## src/rtl/wat_rmw_ctrl_pkg.sv

```systemverilog
// Shared definitions for the WAT read-modify-write controller:
// opcodes, FSM states and the packed layout of a WAT context entry.
package wat_rmw_ctrl_pkg;

    typedef enum logic [1:0] {
        OP_FIRST  = 2'd0,
        OP_MIDDLE = 2'd1,
        OP_LAST   = 2'd2,
        OP_ONLY   = 2'd3
    } op_t;

    typedef enum logic [2:0] {
        ST_INIT = 3'd0,
        ST_IDLE = 3'd1,
        ST_READ = 3'd2,
        ST_EXEC = 3'd3,
        ST_RSP  = 3'd4
    } state_t;

    localparam int ENTRY_W  = 128;
    localparam int VA_LSB   = 0;
    localparam int VA_W     = 64;
    localparam int RKEY_LSB = 64;
    localparam int RKEY_W   = 32;
    localparam int REM_LSB  = 96;
    localparam int REM_W    = 31;
    localparam int VLD_BIT  = 127;

    typedef struct packed {
        logic              vld;
        logic [REM_W-1:0]  rem;
        logic [RKEY_W-1:0] rkey;
        logic [VA_W-1:0]   va;
    } entry_t;

    function automatic entry_t unpack_entry(input logic [ENTRY_W-1:0] raw);
        entry_t e;
        e.vld  = raw[VLD_BIT];
        e.rem  = raw[REM_LSB +: REM_W];
        e.rkey = raw[RKEY_LSB +: RKEY_W];
        e.va   = raw[VA_LSB +: VA_W];
        return e;
    endfunction

    // Builds an open (valid) context entry.
    function automatic logic [ENTRY_W-1:0] pack_entry(input logic [REM_W-1:0]  rem,
                                                      input logic [RKEY_W-1:0] rkey,
                                                      input logic [VA_W-1:0]   va);
        logic [ENTRY_W-1:0] raw;
        raw                      = '0;
        raw[VLD_BIT]             = 1'b1;
        raw[REM_LSB +: REM_W]    = rem;
        raw[RKEY_LSB +: RKEY_W]  = rkey;
        raw[VA_LSB +: VA_W]      = va;
        return raw;
    endfunction

endpackage

```

## src/rtl/wat_rmw_ctrl.sv

```systemverilog
// Per-QP RDMA WRITE context tracker: reads/updates the WAT entry for each packet
// and returns the target VA/rkey. Sweeps the table to zero after every reset.
module wat_rmw_ctrl
    import wat_rmw_ctrl_pkg::*;
#(
    parameter int ADDR_W = 14
) (
    input  logic              clk,
    input  logic              rst,
    input  logic              i_req_valid,
    output logic              o_req_ready,
    input  logic [1:0]        iv_req_op,
    input  logic [ADDR_W-1:0] iv_req_qpn,
    input  logic [63:0]       iv_req_va,
    input  logic [31:0]       iv_req_rkey,
    input  logic [31:0]       iv_req_dma_len,
    input  logic [15:0]       iv_req_pkt_len,
    output logic              o_rsp_valid,
    input  logic              i_rsp_ready,
    output logic [63:0]       ov_rsp_va,
    output logic [31:0]       ov_rsp_rkey,
    output logic              o_rsp_err,
    output logic              o_wat_wr_en,
    output logic [127:0]      ov_wat_wr_data,
    output logic [ADDR_W-1:0] ov_wat_addra,
    output logic [ADDR_W-1:0] ov_wat_addrb,
    input  logic [127:0]      iv_wat_rd_data
);

    state_t            state;
    logic [ADDR_W:0]   init_cnt;
    op_t               req_op;
    logic [ADDR_W-1:0] req_qpn;
    logic [63:0]       req_va;
    logic [31:0]       req_rkey;
    logic [31:0]       req_dma;
    logic [15:0]       req_pkt;

    entry_t            ent;
    logic [30:0]       pkt31;
    logic [63:0]       pkt64;
    logic              dma_ok;
    logic              x_err;
    logic              x_we;
    logic [127:0]      x_wdata;
    logic [63:0]       x_va;
    logic [31:0]       x_rkey;

    // Result of the EXEC step; any error leaves x_wdata at zero, closing the context.
    always_comb begin
        ent     = unpack_entry(iv_wat_rd_data);
        pkt31   = {15'd0, req_pkt};
        pkt64   = {48'd0, req_pkt};
        dma_ok  = !req_dma[31];
        x_err   = 1'b0;
        x_we    = 1'b1;
        x_wdata = '0;
        x_va    = '0;
        x_rkey  = '0;
        case (req_op)
            OP_FIRST: begin
                if (!dma_ok || pkt31 > req_dma[30:0]) begin
                    x_err = 1'b1;
                end else begin
                    x_va    = req_va;
                    x_rkey  = req_rkey;
                    x_wdata = pack_entry(req_dma[30:0] - pkt31, req_rkey, req_va + pkt64);
                end
            end
            OP_MIDDLE: begin
                if (!ent.vld || pkt31 >= ent.rem) begin
                    x_err = 1'b1;
                end else begin
                    x_va    = ent.va;
                    x_rkey  = ent.rkey;
                    x_wdata = pack_entry(ent.rem - pkt31, ent.rkey, ent.va + pkt64);
                end
            end
            OP_LAST: begin
                if (!ent.vld || pkt31 != ent.rem) begin
                    x_err = 1'b1;
                end else begin
                    x_va   = ent.va;
                    x_rkey = ent.rkey;
                end
            end
            default: begin
                x_we   = 1'b0;
                x_err  = !dma_ok || pkt31 != req_dma[30:0];
                x_va   = req_va;
                x_rkey = req_rkey;
            end
        endcase
    end

    always_ff @(posedge clk) begin
        if (rst) begin
            state          <= ST_INIT;
            init_cnt       <= '0;
            o_req_ready    <= 1'b0;
            o_rsp_valid    <= 1'b0;
            o_rsp_err      <= 1'b0;
            ov_rsp_va      <= '0;
            ov_rsp_rkey    <= '0;
            o_wat_wr_en    <= 1'b0;
            ov_wat_wr_data <= '0;
            ov_wat_addra   <= '0;
            ov_wat_addrb   <= '0;
        end else begin
            o_wat_wr_en <= 1'b0;
            case (state)
                ST_INIT: begin
                    if (init_cnt[ADDR_W]) begin
                        o_req_ready <= 1'b1;
                        state       <= ST_IDLE;
                    end else begin
                        o_wat_wr_en    <= 1'b1;
                        ov_wat_addra   <= init_cnt[ADDR_W-1:0];
                        ov_wat_wr_data <= '0;
                        init_cnt       <= init_cnt + 1'b1;
                    end
                end
                ST_IDLE: begin
                    if (i_req_valid && o_req_ready) begin
                        o_req_ready <= 1'b0;
                        req_op      <= op_t'(iv_req_op);
                        req_qpn     <= iv_req_qpn;
                        req_va      <= iv_req_va;
                        req_rkey    <= iv_req_rkey;
                        req_dma     <= iv_req_dma_len;
                        req_pkt     <= iv_req_pkt_len;
                        // Continuation packets need the stored context first.
                        if (op_t'(iv_req_op) == OP_MIDDLE || op_t'(iv_req_op) == OP_LAST) begin
                            ov_wat_addrb <= iv_req_qpn;
                            state        <= ST_READ;
                        end else begin
                            state <= ST_EXEC;
                        end
                    end
                end
                ST_READ: state <= ST_EXEC;
                ST_EXEC: begin
                    o_wat_wr_en    <= x_we;
                    ov_wat_addra   <= req_qpn;
                    ov_wat_wr_data <= x_wdata;
                    ov_rsp_va      <= x_va;
                    ov_rsp_rkey    <= x_rkey;
                    o_rsp_err      <= x_err;
                    o_rsp_valid    <= 1'b1;
                    state          <= ST_RSP;
                end
                ST_RSP: begin
                    if (i_rsp_ready) begin
                        o_rsp_valid <= 1'b0;
                        o_req_ready <= 1'b1;
                        state       <= ST_IDLE;
                    end
                end
                default: state <= ST_INIT;
            endcase
        end
    end

endmodule

```

## config.mk

```make
export PLATFORM = ihp-sg13g2
export DESIGN_NAME = wat_rmw_ctrl
export DESIGN_NICKNAME = d
export VERILOG_FILES = /design/src/rtl/wat_rmw_ctrl_pkg.sv /design/src/rtl/wat_rmw_ctrl.sv
export SDC_FILE = /design/constraint.sdc
export NUM_CORES = 1
export LEC_CHECK = 0
export BUFFER_PORTS_ARGS = -buffer_cell sg13g2_buf_2
export CELL_PAD_IN_SITES_DETAIL_PLACEMENT = 0
export CELL_PAD_IN_SITES_GLOBAL_PLACEMENT = 1
export CORE_AREA = 18 18 340 343
export DETAILED_ROUTE_END_ITERATION = 6
export DIE_AREA = 0 0 358 361
export PLACE_DENSITY_LB_ADDON = 0.3
export SYNTH_ARGS = -nofsm -noshare
export SYNTH_HDL_FRONTEND = slang
export SYNTH_SLANG_ARGS = --single-unit
```

## constraint.sdc

```tcl
create_clock -name clk -period 2.8 [get_ports clk]
set_clock_uncertainty 0.1 [all_clocks]
set_input_delay 0.56 -clock clk [delete_from_list [all_inputs] [get_ports clk]]
set_output_delay 0.56 -clock clk [all_outputs]
set_load 0.05 [all_outputs]
```

== Word level (Yosys, flattened, before mapping) ==
Index checks and enable logic that the tools add are counted.

* Register bits after elaboration: 434

* Add/sub/neg operators: 5
* Order comparisons: 2
* Equal/unequal tests: 14
* Muxes and demuxes: 34
* Bitwise logic cells: 2
* Reduce and logical (&&, ||, !) cells: 20

{| class="wikitable"
|+ Operators by type and width
! operator !! number
|-
| $pmux W128 S2 || 2
|-
| $mux W128 || 3
|-
| $mux W64 || 3
|-
| $pmux W64 S3 || 1
|-
| $add A64 B16 Y64 || 2
|-
| $mux W32 || 3
|-
| $pmux W32 S3 || 1
|-
| $ne A16 B31 Y1 || 2
|-
| $sub A31 B16 Y31 || 2
|-
| $ge A16 B31 Y1 || 1
|-
| $gt A16 B31 Y1 || 1
|-
| $pmux W14 S2 || 1
|-
| $add A15 B1 Y15 const B || 1
|-
| $mux W15 || 1
|-
| $pmux W3 S5 || 1
|-
| $mux W14 || 1
|-
| $mux W1 || 10
|-
| $mux W3 || 3
|-
| $reduce_and A3 Y1 || 3
|-
| $ne A2 B2 Y1 const B || 4
|-
| $eq A3 B2 Y1 const B || 2
|-
| $pmux W1 S3 || 2
|-
| $reduce_and A2 Y1 || 3
|-
| $logic_or A1 B1 Y1 || 5
|-
| 14 further kinds || 19
|}

== Longest topological paths before layout ==
Gate-level depths: netlist (run 1).

* Word-level depth: 5
* Depth in mapped cells: 19
* Depth with buffers taken out: 11

== Least setup slack after synthesis (run 1) ==
No wires, ideal clock.

* Path kind: input -> register
* From: input port iv_wat_rd_data[18]
* To: register ov_wat_wr_data[63]
* Setup time: 0.128 ns
* Arrival: 2.449 ns
* Required time: 2.572 ns
* Slack: 0.124 ns
* Stages: 17
* Buffers on the path: 6
* Cells stage by stage: buf_8 -> and4_1 -> buf_8 -> and4_1 -> buf_2 -> nand4_1 -> nor3_2 -> buf_8 -> and3_2 -> buf_8 -> nand4_1 -> a21o_1 -> buf_4 -> nor3_2 -> nand4_1 -> xor2_1 -> o21ai_1

* Longest elaborated chain between the ends: 4

{| class="wikitable"
|+ Ends and longest elaborated chain
! item !! line !! source
|-
| from (decl) || wat_rmw_ctrl.sv:27 || <nowiki>input logic [127:0] iv_wat_rd_data</nowiki>
|-
| $add A64 B16 Y64 || wat_rmw_ctrl.sv:76 || <nowiki>x_wdata = pack_entry(ent.rem - pkt31, ent.rkey, ent.va + pkt64);</nowiki>
|-
| $mux W128 || wat_rmw_ctrl.sv:71 || <nowiki>if (!ent.vld || pkt31 >= ent.rem) begin</nowiki>
|-
| $pmux W128 S2 || wat_rmw_ctrl.sv:60 || <nowiki>case (req_op)</nowiki>
|-
| $pmux W128 S2 || wat_rmw_ctrl.sv:111 || <nowiki>case (state)</nowiki>
|-
| to (signal assigned) || wat_rmw_ctrl.sv:145 || <nowiki>ov_wat_wr_data <= x_wdata;</nowiki>
|-
| to (decl) || wat_rmw_ctrl.sv:24 || <nowiki>output logic [127:0] ov_wat_wr_data,</nowiki>
|}

Every way passes these cells.
A chain may end at the register's enable or synchronous reset.

== Final worst setup path (run 1) ==
* From: input port iv_wat_rd_data[96]
* To: register ov_wat_wr_data[12]

* Longest elaborated chain between the ends: 5

{| class="wikitable"
|+ Ends and longest elaborated chain
! item !! line
|-
| $ge A16 B31 Y1 || wat_rmw_ctrl.sv:71
|-
| $logic_or A1 B1 Y1 || wat_rmw_ctrl.sv:71
|-
| $mux W128 || wat_rmw_ctrl.sv:71
|-
| $pmux W128 S2 || wat_rmw_ctrl.sv:60
|-
| $pmux W128 S2 || wat_rmw_ctrl.sv:111
|}

Every way passes these cells.

==> out/results.txt, run 1 <==
Mux cell area share after synthesis -> 5.134%
Worst slew pin tran -> 0.5466 ns
First-pass GRT wire length -> 184100 um
Final WS setup -> 0.1514 ns
DP Wirelength -> 107600 um
DRT antenna net count -> 0
Core area -> 103300 um^2
Hold Path Class -> reg -> reg
DR WL/cell -> 32.84 um
DRT Metal2 WL -> 59120 um
Required time of the critical path -> 2.87 ns
Simple-gate share of the synthesized area -> 19.10%
Startpoint Class -> input pin
Clk pwr share -> 33.4%
H-tree levels -> 3
Std-Cell Rows -> 85
Layout cell share with drive strength beyond 1 -> 18.80%
Synth Warn # -> 1
Hold Violations, Final -> 0
Leading area contributor after synthesis -> dfrbpq_1
Sequential area share after synthesis -> 45.92%
Worst setup path class -> in -> reg
Area grow syn2layout -> 23.53%
Largest net degree at the start of global routing -> 9
Xor/xnor share of the synthesized area -> 7.054%
Global-route usage over all layers -> 12.45%
WL Metal4 -> 3605 um
Syn Area/Cell -> 16.09 um^2
Unrepaired setup endpoints after global routing -> false
Die Ht -> 361 um
Reg power frac -> 55.1%
Vias in the first global route -> 23732
Top Metal Used -> Metal5
Distinct cell type count after synthesis -> 39
Num CTS Buffers -> 64
Final nets -> 4197
Ports -> 548
Tapcell Cnt -> 0
Starting DRT DRC Count -> 1243
Pwr dens -> 279.0 nW/um^2
Inst Count DP -> 3832
Clk Latency, worst-skew pair -> 0.31 ns
Cells after Synth -> 2877
Synth top area share -> 45.92%
DRC -> 0
Initial antenna violation count -> 0
Largest cells by area after synthesis -> dfrbpq_1 46%, mux2_1 5.1%, xnor2_1 4.6%
CP Capture Type -> flip-flop
Total grt overflow -> 0
Synth top cells by count -> 434 x dfrbpq_1, 249 x nand2_1, 240 x nor2_1, 238 x buf_1, 211 x o21ai_1
Final Setup Violations -> 0
Synth Flop Type -> dfrbpq_1
Pins over their fanout limit -> 0
Internal power -> 12800 uW
Die X -> 358 um
DR vias -> 23269
Crit path arrival time -> 2.72 ns
Max Cap Violations -> 0
# diodes -> 0
Period utilization -> 94.59%
Switching portion of total power -> 19.78%
CTS Buffer Depth -> 3
CTS Sinks -> 434
Flops & latches, synth -> 434
Routed wire length -> 128300 um
Main combinational cell family by area after synthesis -> simple AND/OR/NAND/NOR gates
Logic gate share of total power -> 11.5%
Tmin final -> 2.649 ns
Status -> completed
Lkg Pwr -> 3.192 uW
Routability Congestion -> 0.5705
Non-Filler Instances -> 3905
CTS root buffer -> buf_16
Post-Synthesis Cell Area -> 46300 um^2
Port Buffers -> 547
Die Area -> 129200 um^2
VDD IR max -> 0.009916 V
Most instantiated library cell after synthesis -> dfrbpq_1
Crit-path max FO -> 8
Total Power -> 15960 uW
Rel. slew slack -> 78.20%
Metal3 WL -> 65450 um
CTS tree -> built
Routed vias/inst -> 5.959
Max Fclk -> 377.6 MHz
Pre-antenna DRT Iters -> 5
Starting Density -> 44.81%
NetSw -> 3157 uW
Hold buffer count at CTS -> 0
Setup WS pre-CTS -> -0.2181 ns
Clk slew on worst S/H paths -> 0.03 ns
Compound-Gate Fraction of Synth Area -> 14.52%
Final number of max-transition violations -> 0
path summary, 6_finish.rpt:
| path | startpoint | to | slack (ns) | cells past startpoint |
|---|---|---|---|---|
| min | ov_wat_wr_data[110] | ov_wat_wr_data[110] | 0.19 | 2 |
| min reg2reg | ov_wat_wr_data[110] | ov_wat_wr_data[110] | 0.19 | 2 |
| max reg2reg | req_dma[17] | ov_wat_wr_data[11] | 0.16 | 14 |
| max | iv_wat_rd_data[96] | ov_wat_wr_data[12] | 0.15 | 16 |
worst max-delay path, stage by stage:
cell and delay [ns]:
buf_2 0.08, nand2b_2 0.15, a221oi_1 0.18, or4_1 0.14, nand3_1 0.08, buf_1 0.15, a221oi_1 0.20, or3_1 0.16
a21oi_1 0.08, buf_1 0.10, buf_8 0.10, buf_16 0.08, buf_2 0.12, buf_1 0.13, a221oi_1 0.31, nor3_1 0.10
through the flow:
step	utilization (%)	hold WS, ns	instance area (um^2)	TNS [ns]
after detailed placement	52.36	0.1817	54100	-4.603
after global placement	52.34	0.1760	54090	-0.7320
after global routing	55.35	0.2186	57200	0
final	55.35	0.1924	57200	0
after floorplan	-	0.1841	49440	0
after CTS	55.25	0.1901	57090	0
placed cells by master, fill, tap and decap left out, drive strengths merged:
cell type    n
dfrbpq     434
nor3       159
nor2b       31
nand2b      46
or2         26
nor4        28
xnor2      147
or4         11
buf        958
nor2       241
and2        80
and4        16
nand2      250
and3        14
or3          6
tiehi      434
inv         77
a22oi      103
a21o        22
xor2        78
nand3       62
nand3b      12
o21ai      211
a21oi      143
a221oi     145
mux2       131
nand4       40
cell families (layout without fill, tap and decap cells):
family | count (synthesis) | in the layout
AOI/OAI and AO/OA | 624 | 624
xor gates and xnor gates | 225 | 225
buffers and inverters | 440 | 1035
DFF | 434 | 434
muxes | 131 | 131
other | 1 | 434
and+or+nand+nor | 1022 | 1022
layer usage:
layer / vias up / global-route usage (%)
Metal1: 11955 / -
Metal2: 10719 / 26.67
Metal3: 584 / 23.06
Metal4: 11 / 0.2839
Metal5: - / 0.007939
power by group through the flow:
stage	logic, uW	registers, uW	clock network (uW)
after detailed placement	1790	8850	0
after floorplan	1350	8730	0
after global routing	2010	8800	5580
final	1840	8790	5340
after CTS	1800	8780	5360
after global placement	1760	8840	0
layout make-up:
type | count | area, um^2
fillers | 5795 | 46130
flip-flops and latches | 434 | 21260
multi-input cells | 2002 | 21240
repair buffers | 892 | 8127
tie cells | 434 | 3150
clock buffers | 66 | 2994
inverters | 77 | 419.1
timing repair:
| item | in CTS | in global routing |
|---|---|---|
| pin swaps | 1 | 8 |
| setup endpoints to repair | 1 | 63 |
| resized for setup | 0 | 10 |
| setup buffers | 0 | 7 |
registers in the layout, summed over array words and instances, names as in the netlist:
| name | flops |
|---|---|
| ov_rsp_va | 64 |
| req_pkt | 16 |
| o_wat_wr_en | 1 |
| req_dma | 32 |
| ov_wat_wr_data | 128 |
| ov_rsp_rkey | 32 |
| req_rkey | 32 |
| req_va | 64 |
| o_rsp_err | 1 |
| ov_wat_addrb | 14 |
| o_req_ready | 1 |
| req_qpn | 14 |
| ov_wat_addra | 14 |
| state | 3 |
| req_op | 2 |
| init_cnt | 15 |
| o_rsp_valid | 1 |
Note: power is estimated with default switching activity, not from simulation.
==> run 2, diff against run 1 <==
- REMOVE_ABC_BUFFERS: not set -> 1
==> out/results.txt, run 2 (synthesis results as in run 1) <==
Status -> completed
Global-route usage over all layers -> 12.71%
CTS Buffer Depth -> 3
CTS root buffer -> buf_16
Largest stage delay, worst path -> 0.28 ns
Ports -> 548
Worst hold slack -> 0.1966 ns
Final WS setup -> 0.1725 ns
DRC -> 0
Setup WS pre-CTS -> -0.01368 ns
Fill cells -> 5826
Starting DRT DRC Count -> 1522
Initial antenna violation count -> 0
Vias in the first global route -> 23848
Final number of max-transition violations -> 0
CP Capture Type -> flip-flop
Metal3 WL -> 66660 um
Port Buffers -> 547
Unrepaired setup endpoints after global routing -> false
Die X -> 358 um
CTS tree -> built
Cell area after layout -> 56970 um^2
Clk Latency, worst-skew pair -> 0.30 ns
Required time of the critical path -> 2.86 ns
Period utilization -> 93.84%
Top flop regs -> ov_wat_wr_data x128, ov_rsp_va x64, req_va x64
VDD IR max -> 0.01226 V
H-tree levels -> 3
# diodes -> 0
Max Fclk -> 380.6 MHz
Max Cap Violations -> 0
Die Ht -> 361 um
Most flops, register -> ov_wat_wr_data
Crit-path max FO -> 8
Layout cell share with drive strength beyond 1 -> 18.07%
Slowest-stage cell, CP -> nand2b_1
Routed vias/inst -> 5.989
WL Metal4 -> 3394 um
Commonest non-fill, non-tap cell in the layout -> buf_2
Hold Path Class -> reg -> reg
Dpl cell area -> 53880 um^2
Lkg Pwr -> 3.190 uW
Die Area -> 129200 um^2
Routed wire length -> 131400 um
Buf/Inv on CP -> 4
Inst Count DP -> 3822
DP Wirelength -> 109200 um
Seq. cell area -> 21260 um^2
Max reg flops -> 128
Worst path top cell family by delay -> compound AO/OA/AOI/OAI gates
Std-Cell Rows -> 85
Num CTS Buffers -> 64
DRT Metal2 WL -> 61220 um
CTS Sinks -> 434
Starting Density -> 44.81%
Tapcell Cnt -> 0
DR vias -> 23341
Commonest cells after routing, fill and taps aside -> 587 x buf_2, 434 x dfrbpq_1, 434 x tiehi
Final nets -> 4189
First-pass GRT wire length -> 188600 um
Most Frequent Cell on Critical Path -> o21ai_1
Core area -> 103300 um^2
Worst setup path class -> reg -> reg
Hold Violations, Final -> 0
Routability Congestion -> 0.5749
Pre-antenna DRT Iters -> 5
DR WL/cell -> 33.71 um
Crit-path cells -> nor2b_2 > o21ai_1 > a221oi_1 > nor4_1 > a221oi_1 > buf_2 > o21ai_1 > a22oi_1 > buf_1 > nor2_1 > buf_8 > buf_2 > nand2b_1 > o21ai_1
Total grt overflow -> 0
Largest net degree at the start of global routing -> 9
Rel. slew slack -> 73.61%
Pwr dens -> 280.4 nW/um^2
Startpoint Class -> flip-flop
Non-Filler Instances -> 3897
DRT antenna net count -> 0
Final core occ -> 55.13%
Multi-input logic area -> 21230 um^2
Area grow syn2layout -> 23.03%
Tmin final -> 2.627 ns
Worst slew pin tran -> 0.6616 ns
Final Setup Violations -> 0
Pins over their fanout limit -> 0
Crit path arrival time -> 2.68 ns
Clk slew on worst S/H paths -> 0.02 ns
[run 2: cell count changes in the layout (fill, tap and decap cells not counted), sizes merged]
cell | before | now
buf | 958 | 950
[run 2: worst paths after layout]
| path | endpoint | slack [ns] | cells past startpoint | from |
|---|---|---|---|---|
| worst min register to register | ov_wat_addra[5] | 0.20 | 2 | req_qpn[5] |
| worst min-delay path | ov_wat_addra[5] | 0.20 | 2 | req_qpn[5] |
| worst max register to register | ov_wat_wr_data[124] | 0.17 | 14 | req_pkt[0] |
| worst max-delay path | ov_wat_wr_data[124] | 0.17 | 14 | req_pkt[0] |
[run 2: metrics by stage]
| stage | setup TNS (ns) | power, uW |
|---|---|---|
| floorplan | -722.47 | 9824 |
| global placement | 0 | 10600 |
| detailed placement | -0.01368 | 10640 |
| CTS | 0 | 15940 |
| global route | 0 | 16400 |
| finish | 0 | 15970 |
[run 2: power by group]
| part | switching (uW) | internal [uW] |
|---|---|---|
| registers | 165 | 8620 |
| clock network | 1920 | 3420 |
| logic | 1100 | 743 |
| total | 3180 | 12800 |
[run 2: cell type report]
class | instances | share of cell area, %
flip-flops and latches | 434 | 37.32
multi-input cells | 2002 | 37.26
repair buffers | 884 | 13.89
tie cells | 434 | 5.529
clock buffers | 66 | 5.255
inverters | 77 | 0.7357
[run 2: worst register-to-register path, stage by stage, from the launching register on]
cell and delay, ns:
dfrbpq_1 0.21, nor2b_2 0.12, o21ai_1 0.22, a221oi_1 0.18
nor4_1 0.19, a221oi_1 0.11, buf_2 0.12, o21ai_1 0.12
a22oi_1 0.12, buf_1 0.10, nor2_1 0.15, buf_8 0.15
buf_2 0.15, nand2b_1 0.28, o21ai_1 0.16
[run 2: what timing repair did]
action,in CTS,in global routing
resized for setup,0,2
setup buffers,0,9
hold buffers,0,0
setup endpoints to repair,0,23
[run 2: per-layer routing]
metal   part of all wire (%)  global-route usage, %
Metal4                   2.6                 0.2516
Metal3                    51                  23.28
Metal2                    47                  27.61
Metal5                 0.078                      0
